### src/rtl/dc_offset_restore_if.sv
// Sample/offset bus between the DSP chain and the DC offset restore stage.
// The master drives samples and offset loads; the slave returns DAC codes and status.
interface dc_offset_restore_if #(
    parameter int DATA_WIDTH     = 12,
    parameter int CLIP_CNT_WIDTH = 16
);
    logic                        in_valid;
    logic signed [DATA_WIDTH:0]  data_in;
    logic [DATA_WIDTH-1:0]       offset_in;
    logic                        offset_load;
    logic [DATA_WIDTH-1:0]       data_out;
    logic                        out_valid;
    logic                        clip;
    logic [CLIP_CNT_WIDTH-1:0]   clip_count;
    logic                        ramp_done;

    modport master (
        output in_valid, data_in, offset_in, offset_load,
        input  data_out, out_valid, clip, clip_count, ramp_done
    );

    modport slave (
        input  in_valid, data_in, offset_in, offset_load,
        output data_out, out_valid, clip, clip_count, ramp_done
    );
endinterface

### src/rtl/dc_offset_restore.sv
// Re-adds a ramped DC offset to zero-mean samples and saturates to unsigned DAC codes.
// Two-stage pipeline: offset add, then clamp; the offset slews toward its target per accepted sample.
module dc_offset_restore #(
    parameter int DATA_WIDTH     = 12,
    parameter int DEFAULT_OFFSET = 2048,
    parameter int RAMP_STEP      = 1,
    parameter int CLIP_CNT_WIDTH = 16
) (
    input  logic                 adc_clk,
    input  logic                 rst,
    dc_offset_restore_if.slave   bus
);

    typedef enum logic [0:0] {
        ST_RAMP   = 1'b0,
        ST_LOCKED = 1'b1
    } state_t;

    // A step larger than the full code range behaves like an instant jump to the target.
    localparam int STEP_SAT = (RAMP_STEP > (1 << DATA_WIDTH)) ? (1 << DATA_WIDTH) : RAMP_STEP;
    localparam logic [DATA_WIDTH:0]   STEP_C      = (DATA_WIDTH+1)'(STEP_SAT);
    localparam logic [DATA_WIDTH-1:0] DEF_OFFSET_C = DATA_WIDTH'(DEFAULT_OFFSET);

    state_t                       state_r;
    state_t                       state_nxt_s;
    logic [DATA_WIDTH-1:0]        cur_offset_r;
    logic [DATA_WIDTH-1:0]        cur_offset_nxt_s;
    logic [DATA_WIDTH-1:0]        target_r;
    logic [DATA_WIDTH-1:0]        target_nxt_s;
    logic [DATA_WIDTH:0]          diff_up_s;
    logic [DATA_WIDTH:0]          diff_dn_s;
    logic                         ramp_done_r;

    logic                         valid1_r;
    logic signed [DATA_WIDTH+1:0] sum_r;
    logic                         sat_hi_s;
    logic                         sat_lo_s;

    logic [DATA_WIDTH-1:0]        data_out_r;
    logic                         out_valid_r;
    logic                         clip_r;
    logic [CLIP_CNT_WIDTH-1:0]    clip_count_r;

    assign diff_up_s = {1'b0, target_r} - {1'b0, cur_offset_r};
    assign diff_dn_s = {1'b0, cur_offset_r} - {1'b0, target_r};

    // Offset slew: move toward the current target by at most one step per accepted sample.
    always_comb begin
        cur_offset_nxt_s = cur_offset_r;
        if (bus.in_valid) begin
            if (target_r > cur_offset_r) begin
                if (diff_up_s > STEP_C) begin
                    cur_offset_nxt_s = cur_offset_r + STEP_C[DATA_WIDTH-1:0];
                end else begin
                    cur_offset_nxt_s = target_r;
                end
            end else if (target_r < cur_offset_r) begin
                if (diff_dn_s > STEP_C) begin
                    cur_offset_nxt_s = cur_offset_r - STEP_C[DATA_WIDTH-1:0];
                end else begin
                    cur_offset_nxt_s = target_r;
                end
            end else begin
                cur_offset_nxt_s = cur_offset_r;
            end
        end else begin
            cur_offset_nxt_s = cur_offset_r;
        end
    end

    // Next-state logic; a load is judged against the post-step offset of the same edge.
    always_comb begin
        state_nxt_s  = state_r;
        target_nxt_s = target_r;
        if (bus.offset_load) begin
            target_nxt_s = bus.offset_in;
        end else begin
            target_nxt_s = target_r;
        end
        case (state_r)
            ST_RAMP: begin
                if (bus.offset_load) begin
                    state_nxt_s = (bus.offset_in == cur_offset_nxt_s) ? ST_LOCKED : ST_RAMP;
                end else if (cur_offset_nxt_s == target_r) begin
                    state_nxt_s = ST_LOCKED;
                end else begin
                    state_nxt_s = ST_RAMP;
                end
            end
            ST_LOCKED: begin
                if (bus.offset_load && (bus.offset_in != cur_offset_nxt_s)) begin
                    state_nxt_s = ST_RAMP;
                end else begin
                    state_nxt_s = ST_LOCKED;
                end
            end
            default: begin
                state_nxt_s = ST_RAMP;
            end
        endcase
    end

    // Offset control registers: state, applied offset, target and lock flag.
    always_ff @(posedge adc_clk) begin
        if (rst) begin
            state_r      <= ST_RAMP;
            cur_offset_r <= '0;
            target_r     <= DEF_OFFSET_C;
            ramp_done_r  <= 1'b0;
        end else begin
            state_r      <= state_nxt_s;
            cur_offset_r <= cur_offset_nxt_s;
            target_r     <= target_nxt_s;
            ramp_done_r  <= (state_nxt_s == ST_LOCKED);
        end
    end

    // Stage 1: widen and add the pre-edge applied offset.
    always_ff @(posedge adc_clk) begin
        if (rst) begin
            valid1_r <= 1'b0;
            sum_r    <= '0;
        end else begin
            valid1_r <= bus.in_valid;
            if (bus.in_valid) begin
                sum_r <= $signed({bus.data_in[DATA_WIDTH], bus.data_in})
                       + $signed({2'b00, cur_offset_r});
            end else begin
                sum_r <= sum_r;
            end
        end
    end

    assign sat_lo_s = sum_r[DATA_WIDTH+1];
    assign sat_hi_s = ~sum_r[DATA_WIDTH+1] & sum_r[DATA_WIDTH];

    // Stage 2: clamp to the DAC range, flag clipping and count it without wrapping.
    always_ff @(posedge adc_clk) begin
        if (rst) begin
            data_out_r   <= '0;
            out_valid_r  <= 1'b0;
            clip_r       <= 1'b0;
            clip_count_r <= '0;
        end else begin
            out_valid_r <= valid1_r;
            if (valid1_r) begin
                if (sat_lo_s) begin
                    data_out_r <= '0;
                    clip_r     <= 1'b1;
                end else if (sat_hi_s) begin
                    data_out_r <= '1;
                    clip_r     <= 1'b1;
                end else begin
                    data_out_r <= sum_r[DATA_WIDTH-1:0];
                    clip_r     <= 1'b0;
                end
                if ((sat_lo_s || sat_hi_s) && (clip_count_r != '1)) begin
                    clip_count_r <= clip_count_r + 1'b1;
                end else begin
                    clip_count_r <= clip_count_r;
                end
            end else begin
                data_out_r   <= data_out_r;
                clip_r       <= 1'b0;
                clip_count_r <= clip_count_r;
            end
        end
    end

    assign bus.data_out   = data_out_r;
    assign bus.out_valid  = out_valid_r;
    assign bus.clip       = clip_r;
    assign bus.clip_count = clip_count_r;
    assign bus.ramp_done  = ramp_done_r;

endmodule

### src/flat_wrapper.sv
// flat-port wrapper written by rule: the top's interface ports become plain ports
module dc_offset_restore_flat 
#(
    parameter int DATA_WIDTH     = 12,
    parameter int DEFAULT_OFFSET = 2048,
    parameter int RAMP_STEP      = 1,
    parameter int CLIP_CNT_WIDTH = 16
)
  (adc_clk, rst, bus_in_valid, bus_data_in, bus_offset_in, bus_offset_load, bus_data_out, bus_out_valid, bus_clip, bus_clip_count, bus_ramp_done);
  dc_offset_restore_if #(.DATA_WIDTH(DATA_WIDTH), .CLIP_CNT_WIDTH(CLIP_CNT_WIDTH)) bus_i ();
  input  logic adc_clk;
  input  logic rst;
  input wire logic [$bits(bus_i.in_valid)-1:0] bus_in_valid;
  input wire logic [$bits(bus_i.data_in)-1:0] bus_data_in;
  input wire logic [$bits(bus_i.offset_in)-1:0] bus_offset_in;
  input wire logic [$bits(bus_i.offset_load)-1:0] bus_offset_load;
  output wire logic [$bits(bus_i.data_out)-1:0] bus_data_out;
  output wire logic [$bits(bus_i.out_valid)-1:0] bus_out_valid;
  output wire logic [$bits(bus_i.clip)-1:0] bus_clip;
  output wire logic [$bits(bus_i.clip_count)-1:0] bus_clip_count;
  output wire logic [$bits(bus_i.ramp_done)-1:0] bus_ramp_done;
  assign bus_i.in_valid = bus_in_valid;
  assign bus_i.data_in = bus_data_in;
  assign bus_i.offset_in = bus_offset_in;
  assign bus_i.offset_load = bus_offset_load;
  assign bus_data_out = bus_i.data_out;
  assign bus_out_valid = bus_i.out_valid;
  assign bus_clip = bus_i.clip;
  assign bus_clip_count = bus_i.clip_count;
  assign bus_ramp_done = bus_i.ramp_done;
  dc_offset_restore #(.DATA_WIDTH(DATA_WIDTH), .DEFAULT_OFFSET(DEFAULT_OFFSET), .RAMP_STEP(RAMP_STEP), .CLIP_CNT_WIDTH(CLIP_CNT_WIDTH)) u_core (.adc_clk(adc_clk), .rst(rst), .bus(bus_i));
endmodule
### config.mk
export PLATFORM = asap7
export DESIGN_NAME = dc_offset_restore_flat
export DESIGN_NICKNAME = d
export VERILOG_FILES = /design/src/rtl/dc_offset_restore_if.sv /design/src/rtl/dc_offset_restore.sv /design/src/flat_wrapper.sv
export SDC_FILE = /design/constraint.sdc
export NUM_CORES = 1
export LEC_CHECK = 0
export BUFFER_PORTS_ARGS = -buffer_cell BUFx4_ASAP7_75t_R
export CAP_MARGIN = 10
export CORE_MARGIN = 1.2
export CORE_UTILIZATION = 61
export CORNER = WC
export DETAILED_ROUTE_END_ITERATION = 6
export PLACE_DENSITY = 0.9
export SYNTH_ARGS = -nofsm -noshare
export SYNTH_HDL_FRONTEND = slang
export SYNTH_SLANG_ARGS = --single-unit
### constraint.sdc
# times in ps, capacitances in fF
create_clock -name adc_clk -period 1110 [get_ports adc_clk]
set_clock_uncertainty 10 [all_clocks]
set_input_delay 166.5 -clock adc_clk [delete_from_list [all_inputs] [get_ports adc_clk]]
set_output_delay 166.5 -clock adc_clk [all_outputs]
set_load 0.5 [all_outputs]
==> impl_metrics.env, run 1 <==
export IMPL_worst_pin_slew_ps=277.2
export IMPL_synth_comb_area_leader="simple AND/OR/NAND/NOR gates"
export IMPL_post_route_period_util=0.9471
export IMPL_ctsHoldBuffers=0
export IMPL_yosysUniqueCellTypes=44
export IMPL_track_usage=0.1100
export IMPL_ant_nets=0
export IMPL_diodes=0
export IMPL_grt_pass1_wl_um=3248
export IMPL_drv_cap=0
export IMPL_cts_sinks=70
export IMPL_dieArea_um2=224.6
export IMPL_via_count=7512
export IMPL_synthCells=826
export IMPL_wl_per_cell_um=2.144
export IMPL_postCtsSetupBuffers=0
export IMPL_root_buffer="BUFx4"
export IMPL_status="complete, no violations"
export IMPL_yosysSeqAreaShare=0.2112
export IMPL_drive_gt1_frac=0.3934
export IMPL_p_per_area_mw_per_mm2=1977
export IMPL_grt_pass1_vias=6669
export IMPL_netlist_top_cells_area="DFFHQNx1, XNOR2x2, NAND2x1"
export IMPL_seq_area_um2=20.41
export IMPL_cts_buffers=9
export IMPL_drc=0
export IMPL_final_common_cell="INVx1"
export IMPL_yosys_area_top_type="DFFHQNx1"
export IMPL_syn_nets=861
export IMPL_rsz0062_at_grt="no"
export IMPL_place_congestion=0.6278
export IMPL_slew_violations=0
export IMPL_multiInputGateArea_um2=67.18
export IMPL_hold_path_class="reg -> reg"
export IMPL_worst_ep_required_time_ps=1171
export IMPL_viasPerCell=7.941
export IMPL_clk_pin_slew_ps=38
export IMPL_fin_nets=884
export IMPL_final_area_um2=103.9
export IMPL_area_growth_pct=7.482
export IMPL_hpwl_um=1569
export IMPL_overflow=0
export IMPL_synth_top_cell_area_share=0.2112
export IMPL_setup_viol=0
export IMPL_max_slew_margin=0.1339
export IMPL_grt_max_degree=50
export IMPL_end_kind="register"
export IMPL_critPathMaxFanout=14
export IMPL_die_y_um=14.99
export IMPL_core_area_um2=155.6
export IMPL_timing_fmax_mhz=951.3
export IMPL_synth_compound_area_frac=0.2490
export IMPL_initial_utilization=0.6212
export IMPL_synth_xor_area_share=0.1047
export IMPL_syn_avg_cell_area_um2=0.1170
export IMPL_fill_cells=756
export IMPL_portBuffers=59
export IMPL_cts_tree="built"
export IMPL_ys_warn_count=1
export IMPL_crit_path_start_kind="register"
export IMPL_ir_drop_v=0.0006777
export IMPL_hold_viol_final=0
export IMPL_die_w_um=14.99
export IMPL_pin_count=60
export IMPL_fin_tns_setup_ps=0
export IMPL_period_needed_ps=1051
export IMPL_ys_ff_latch=70
export IMPL_layout_common_cells="INVx1, NAND2x1, DFFHQNx1"
export IMPL_initialDrtViolationCount=215
export IMPL_placed_area_um2=101.7
export IMPL_syn_area_um2=96.67
export IMPL_leakage_nw=1263
export IMPL_worstPathArrival_ps=1112
export IMPL_synthAdderAreaFrac=0.03710
export IMPL_clock_path_buffers=2
export IMPL_h_tree_depth=3
export IMPL_critical_path_class="reg -> reg"
export IMPL_holdWs_ps=89.39
export IMPL_synth_simple_area_share=0.3042
export IMPL_insertion_delay_ps=96
export IMPL_drt_total_wl_um=2028
export IMPL_postCtsResizedCells=0
export IMPL_detail_route_first_pass_iterations=4
export IMPL_placementRows=46
==> registers in the layout, summed over array words and instances (netlist names) <==
register               cells
u_core.bus.clip            1
u_core.sum_r              14
u_core.cur_offset_r       12
u_core.bus.out_valid       1
u_core.valid1_r            1
u_core.target_r           12
u_core.bus.data_out       12
u_core.bus.clip_count     16
u_core.state_r             1
==> critical path: stages (launching register included) <==
cell	delay, ps
DFFHQNx1	129
INVx2	41
FAx1	68
INVx1	26
AO221x1	63
AND3x4	52
OA21x2	47
OR3x2	92
AND5x2	87
NAND3x1	68
AOI211x1	79
OR3x1	57
OA211x2	49
OR4x1	57
OR5x1	75
AOI21x1	20
==> stage by stage <==
step,utilization,total power [mW],cells,setup WS (ps)
floorplan,-,0.1496,826,148.4
global placement,0.6536,0.1585,930,100.8
detailed placement,0.6536,0.1592,930,79.60
CTS,0.6677,0.2044,946,68.93
global route,0.6677,0.2109,946,26.65
finish,0.6677,0.2054,946,58.77
==> worst paths after layout <==
path / from / to / slack (ps) / cells past startpoint
worst max-delay path: u_core.target_r[1] / u_core.state_r / 59 / 15
worst min-delay path: u_core.bus.clip_count[3] / u_core.bus.clip_count[4] / 89 / 2
worst max register to register: u_core.target_r[1] / u_core.state_r / 59 / 15
worst min register to register: u_core.bus.clip_count[3] / u_core.bus.clip_count[4] / 89 / 2
==> cell families (layout without fill, tap and decap cells) <==
group	Yosys count	in the layout
simple gates	308	308
compound gates	201	201
buf+inv	160	188
flops	70	70
xor+xnor	63	63
fa+ha+maj	24	24
==> synthesized netlist by cell type, drive strengths merged <==
master and instances:
AO211 3, OA21 25, OA222 1, OR2 15, DFFHQN 70, AOI21 14
AO21 44, OAI21 21, NAND3 5, OR5 16, OR4 5, AND4 13
AND3 39, AOI221 4, BUF 59, XNOR2 52, AO221 4, OA31 7
NOR3 9, XOR2 11, INV 101, FA 6, AND2 60, MAJ 18
NAND2 75, NOR2 26, AND5 4, AOI22 4, OAI22 1, AO32 15
AO31 2, AO22 9, OR3 41, AOI211 3, OA211 44
==> layer usage <==
layer  GRT usage  vias to the layer above  wire length, um
M7             0                        -                0
M6             0                        0                0
M5       0.02487                        2               44
M4       0.02733                       61              239
M3        0.2184                      604              981
M2        0.2613                     3961              762
M1             -                     2884                -
==> area by class of cell <==
cell class	count	share of cell area
Tap cell	92	0.02582
Clock buffer	11	0.01502
Clock inverter	5	0.006175
Inverter	101	0.04350
Timing Repair Buffer	71	0.06638
Multi-Input combinational cell	596	0.6466
Sequential cell	70	0.1965
==> power by group <==
part / internal (mW) / leakage [nW] / switching (mW)
logic: 0.0452 / 1040 / 0.0446
clock network: 0.0233 / 35.8 / 0.0237
registers: 0.0628 / 189 / 0.00457
Note: power is estimated with default switching activity, not from simulation.
==> inputs of run 2 (changes only) <==
- CORE_MARGIN: 1.2 -> 0.75
- PLACE_DENSITY: 0.9 -> 0.83
==> run 2 against run 1 <==
Final area fell by 0.22%; via count rose by 2.4%; worst setup slack got worse by 9.9 ps; die area fell by 12%; total power fell by 0.94%; sequential share of layout area barely moved; global-route usage rose by 2.5 points; critical path depth did not move; final cell count fell by 0.21%; fmax fell by 0.93%; non-clock buffer count fell by 2; wire length rose by 7.3%.
==> impl_metrics.env, run 2 (synthesis results as in run 1) <==
export IMPL_status="complete, no violations"
export IMPL_place_congestion=0.6665
export IMPL_die_w_um=14.09
export IMPL_max_slew_margin=0.2347
export IMPL_clk_pin_slew_ps=39
export IMPL_portBuffers=59
export IMPL_layout_common_cells="INVx1, NAND2x1, DFFHQNx1"
export IMPL_grt_max_degree=50
export IMPL_h_tree_depth=3
export IMPL_largest_reg_flops=16
export IMPL_worstPathArrival_ps=1121
export IMPL_root_buffer="BUFx4"
export IMPL_period_needed_ps=1061
export IMPL_slowest_delay_ps=126
export IMPL_clock_path_buffers=2
export IMPL_min_to="u_core.bus.clip_count[1]"
export IMPL_diodes=0
export IMPL_p_per_area_mw_per_mm2=1963
export IMPL_critical_path_class="reg -> reg"
export IMPL_timing_fmax_mhz=942.4
export IMPL_drive_gt1_frac=0.3920
export IMPL_die_y_um=14.09
export IMPL_drc=0
export IMPL_grt_pass1_vias=6978
export IMPL_ir_drop_v=0.0006214
export IMPL_rr_worst_depth=15
export IMPL_hp_start="u_core.bus.clip_count[0]"
export IMPL_viasPerCell=8.150
export IMPL_placementRows=46
export IMPL_critPathMaxFanout=14
export IMPL_crit_path_start_kind="register"
export IMPL_end_kind="register"
export IMPL_slew_violations=0
export IMPL_pin_count=60
export IMPL_drv_cap=0
export IMPL_overflow=0
export IMPL_drt_total_wl_um=2177
export IMPL_fin_tns_setup_ps=0
export IMPL_grt_pass1_wl_um=3405
export IMPL_critical_path_buf_inv_count=2
export IMPL_core_area_um2=156.3
export IMPL_hpwl_um=1725
export IMPL_leakage_nw=1259
export IMPL_ant_nets=0
export IMPL_initialDrtViolationCount=275
export IMPL_fin_nets=882
export IMPL_rrSetupSlack_ps=49
export IMPL_via_count=7694
export IMPL_fin_ws_ps=48.88
export IMPL_slowest_stage="DFFHQNx1"
export IMPL_min_path_cells=2
export IMPL_postCtsSetupBuffers=0
export IMPL_hold_path_class="reg -> reg"
export IMPL_cts_tree="built"
export IMPL_cp_cell_sequence="INVx2 -> FAx1 -> INVx1 -> AO221x1 -> AND3x4 -> OA21x2 -> OR3x2 -> AND5x2 -> NAND3x1 -> AOI211x1 -> OR3x1 -> OA211x2 -> OR4x1 -> OR5x1 -> AOI21x1"
export IMPL_hold_viol_final=0
export IMPL_post_route_period_util=0.9560
export IMPL_ctsHoldBuffers=0
export IMPL_final_common_cell="INVx1"
export IMPL_area_growth_pct=7.240
export IMPL_worst_pin_slew_ps=244.9
export IMPL_r2r_start="u_core.target_r[1]"
export IMPL_track_usage=0.1355
export IMPL_postCtsResizedCells=0
export IMPL_final_core_util=0.6634
export IMPL_initial_utilization=0.6186
export IMPL_cts_sinks=70
export IMPL_cts_buffers=9
export IMPL_detail_route_first_pass_iterations=6
export IMPL_pre_cts_ws_ps=75.44
export IMPL_dieArea_um2=198.5
export IMPL_worst_ep_required_time_ps=1170
export IMPL_wl_per_cell_um=2.306
export IMPL_setup_viol=0
export IMPL_insertion_delay_ps=95
export IMPL_rsz0062_at_grt="no"
export IMPL_power_total_mw=0.2035
export IMPL_worstReg2RegEnd="u_core.state_r"
export IMPL_path_delay_family="simple AND/OR/NAND/NOR gates"
[run 2: cell count changes in the layout (fill, tap and decap cells not counted)]
cell    delta
BUFx2      -2
BUFx10     -1
BUFx3      +1
INVx3      -1
INVx5      +1
[run 2: worst max path at each step]
| stage | start | endpoint | slack (ps) | depth (start not counted) |
|---|---|---|---|---|
| floorplan | u_core.cur_offset_r[0] | u_core.state_r | 148 | 18 |
| finish | u_core.target_r[1] | u_core.state_r | 49 | 15 |
| global route | u_core.cur_offset_r[1] | u_core.state_r | 29 | 14 |
| global placement | u_core.cur_offset_r[1] | u_core.state_r | 93 | 15 |
| CTS | u_core.target_r[1] | u_core.state_r | 69 | 15 |
| detailed placement | u_core.target_r[1] | u_core.state_r | 75 | 15 |
[run 2: report_power, final]
part	switching [mW]	internal (mW)	total (mW)
clock	0.0228	0.0212	0.0440
combinational	0.0456	0.0451	0.0917
sequential	0.00472	0.0629	0.0678
[run 2: cell type report]
cell class	instances	area, um^2
multi-input cells	596	67.18
fillers	777	52.60
flip-flops and latches	70	20.41
repair buffers	69	6.765
inverters	101	4.520
well taps	92	2.683
clock buffers	11	1.429
clock inverters	5	0.6707
[run 2: routing by layer]
metal  up-vias  track usage  wire, um
M5           0      0.03272        61
M4          71      0.03514       248
M3         581       0.2907      1122
M7           -            0         0
M6           0            0         0
M1        2881            -         -
M2        4161       0.2953       744
[run 2: worst min-delay path: stages, from the launching register on]
cell,delay (ps)
DFFHQNx1,93
OAI21x1,18
AND3x1,25
[run 2: stage by stage]
stage	area [um^2]	cells	hold slack, ps
2_1_floorplan	96.67	826	89.51
3_3_place_gp	101.6	928	91.80
3_5_place_dp	101.6	928	93.78
4_1_cts	103.7	944	94.24
5_1_grt	103.7	944	98.56
6_report	103.7	944	93.94
==> inputs of run 3 (changes only) <==
- CORE_UTILIZATION: 61 -> 45
- PLACE_DENSITY: 0.83 -> not set
==> run 3 against run 2 <==
Combinational power rose by 1%; worst setup slack better by 37 ps; final cell count grew 2.4%; largest power group unchanged; total power grew 4.5%; sequential power is 1% lower.
==> impl_metrics.env, run 3 (synthesis results as in run 1) <==
export IMPL_fin_nets=889
export IMPL_slew_violations=0
export IMPL_via_count=7488
export IMPL_r2r_start="u_core.cur_offset_r[0]"
export IMPL_postCtsSetupBuffers=0
export IMPL_final_area_um2=105.1
export IMPL_pin_count=60
export IMPL_grt_pass1_wl_um=3470
export IMPL_period_needed_ps=1024
export IMPL_critPathMaxFanout=14
export IMPL_h_tree_depth=3
export IMPL_hold_viol_final=0
export IMPL_ir_drop_v=0.0008188
export IMPL_wl_per_cell_um=2.349
export IMPL_clock_path_buffers=2
export IMPL_min_to="u_core.bus.clip_count[7]"
export IMPL_grt_max_degree=50
export IMPL_path_depth=16
export IMPL_post_route_period_util=0.9223
export IMPL_rrSetupSlack_ps=86
export IMPL_largest_reg_flops=16
export IMPL_drc=0
export IMPL_overflow=0
export IMPL_diodes=0
export IMPL_worstReg2RegEnd="u_core.state_r"
export IMPL_cts_buffers=9
export IMPL_hpwl_um=1803
export IMPL_place_congestion=0.6075
export IMPL_drt_total_wl_um=2271
export IMPL_root_buffer="BUFx4"
export IMPL_cpMostUsedCell="INVx1"
export IMPL_grt_pass1_vias=6768
export IMPL_setup_viol=0
export IMPL_portBuffers=59
export IMPL_worstPathArrival_ps=1086
export IMPL_drive_gt1_frac=0.3970
export IMPL_placementRows=54
export IMPL_hold_path_class="reg -> reg"
export IMPL_dp_cells=951
export IMPL_placed_area_um2=102.5
export IMPL_critical_path_class="reg -> reg"
export IMPL_rsz0062_at_grt="no"
export IMPL_critical_path_buf_inv_count=2
export IMPL_die_y_um=16.16
export IMPL_m2_length_um=901
export IMPL_end_kind="register"
export IMPL_insertion_delay_ps=95
export IMPL_worst_pin_slew_ps=258.7
export IMPL_ant_nets=0
export IMPL_hp_start="u_core.bus.clip_count[7]"
export IMPL_leakage_nw=1279
export IMPL_fin_tns_setup_ps=0
export IMPL_initialDrtViolationCount=172
export IMPL_slowest_stage="OR3x2"
export IMPL_min_path_cells=2
export IMPL_detail_route_first_pass_iterations=4
export IMPL_initial_utilization=0.4531
export IMPL_wl_m4_um=180
export IMPL_track_usage=0.1043
export IMPL_ctsHoldBuffers=0
export IMPL_postCtsResizedCells=0
export IMPL_timing_fmax_mhz=976.8
export IMPL_status="complete, no violations"
export IMPL_worst_ep_required_time_ps=1172
export IMPL_area_growth_pct=8.688
export IMPL_cp_cell_sequence="INVx1 -> NAND2x1 -> FAx1 -> INVx1 -> AO221x1 -> AND3x4 -> OA21x2 -> OR3x2 -> AND5x2 -> NAND3x1 -> AOI211x1 -> OR3x1 -> OA211x2 -> OR4x1 -> OR5x1 -> AOI21x1"
export IMPL_max_slew_margin=0.1917
export IMPL_route_m3_wl_um=1129
export IMPL_cts_sinks=70
export IMPL_drv_cap=0
export IMPL_core_area_um2=213.4
export IMPL_p_per_area_mw_per_mm2=2023
export IMPL_layout_cells_non_filler=967
export IMPL_rr_worst_depth=16
export IMPL_slowest_delay_ps=92
export IMPL_viasPerCell=7.744
export IMPL_clk_pin_slew_ps=40
export IMPL_crit_path_start_kind="register"
export IMPL_dieArea_um2=261.0
export IMPL_path_delay_family="simple AND/OR/NAND/NOR gates"
export IMPL_layout_common_cells="INVx1, NAND2x1, DFFHQNx1"
export IMPL_final_common_cell="INVx1"
export IMPL_cts_tree="built"
export IMPL_die_w_um=16.16
run 3: cell types whose count changed in the layout (fill, tap and decap cells not counted), sizes merged:
cell,delta
BUF,+7
run 3: worst max-delay path by stage:
stage	from	end	slack, ps
after floorplan	u_core.cur_offset_r[0]	u_core.state_r	148
after global placement	u_core.cur_offset_r[0]	u_core.state_r	119
after detailed placement	u_core.cur_offset_r[0]	u_core.state_r	103
after CTS	u_core.cur_offset_r[0]	u_core.state_r	96
after global routing	u_core.cur_offset_r[0]	u_core.state_r	54
final	u_core.cur_offset_r[0]	u_core.state_r	86
run 3: metal layers:
metal  up-vias  GRT usage  part of all wire
M4          60    0.01950             0.079
M5           0    0.02510             0.026
M1        2895          -                 -
M6           0          0                 0
M2        4107     0.2442              0.40
M3         426     0.2160              0.50
M7           -          0                 0
run 3: layout make-up:
| class | instances | area (um^2) |
|---|---|---|
| flip-flops and latches | 70 | 20.41 |
| repair buffers | 76 | 7.275 |
| well taps | 108 | 3.149 |
| inverters | 101 | 4.520 |
| clock buffers | 11 | 1.793 |
| fillers | 1148 | 108.3 |
| clock inverters | 5 | 0.7290 |
| multi-input cells | 596 | 67.18 |
run 3: metrics by stage:
stage	hold slack (ps)	worst slack [ps]	power (mW)	util
6_report	94.03	86.23	0.2126	0.4924
5_1_grt	98.35	53.50	0.2190	0.4924
4_1_cts	94.91	96.34	0.2125	0.4924
3_5_place_dp	94.65	102.9	0.1610	0.4806
3_3_place_gp	92.90	119.0	0.1604	0.4806
2_1_floorplan	89.51	148.4	0.1496	-
run 3: worst register-to-register path, stage delays in order, from the launching register on:
cell and delay (ps):
DFFHQNx1 86, INVx1 32, NAND2x1 27, FAx1 61, INVx1 25, AO221x1 66
AND3x4 55, OA21x2 47, OR3x2 93, AND5x2 88, NAND3x1 70, AOI211x1 81
OR3x1 61, OA211x2 50, OR4x1 56, OR5x1 75, AOI21x1 20
run 3: report_power, final:
| part | internal [mW] | switching, mW | total, mW |
|---|---|---|---|
| clock | 0.0280 | 0.0251 | 0.0531 |
| sequential | 0.0628 | 0.00392 | 0.0669 |
| combinational | 0.0454 | 0.0462 | 0.0926 |
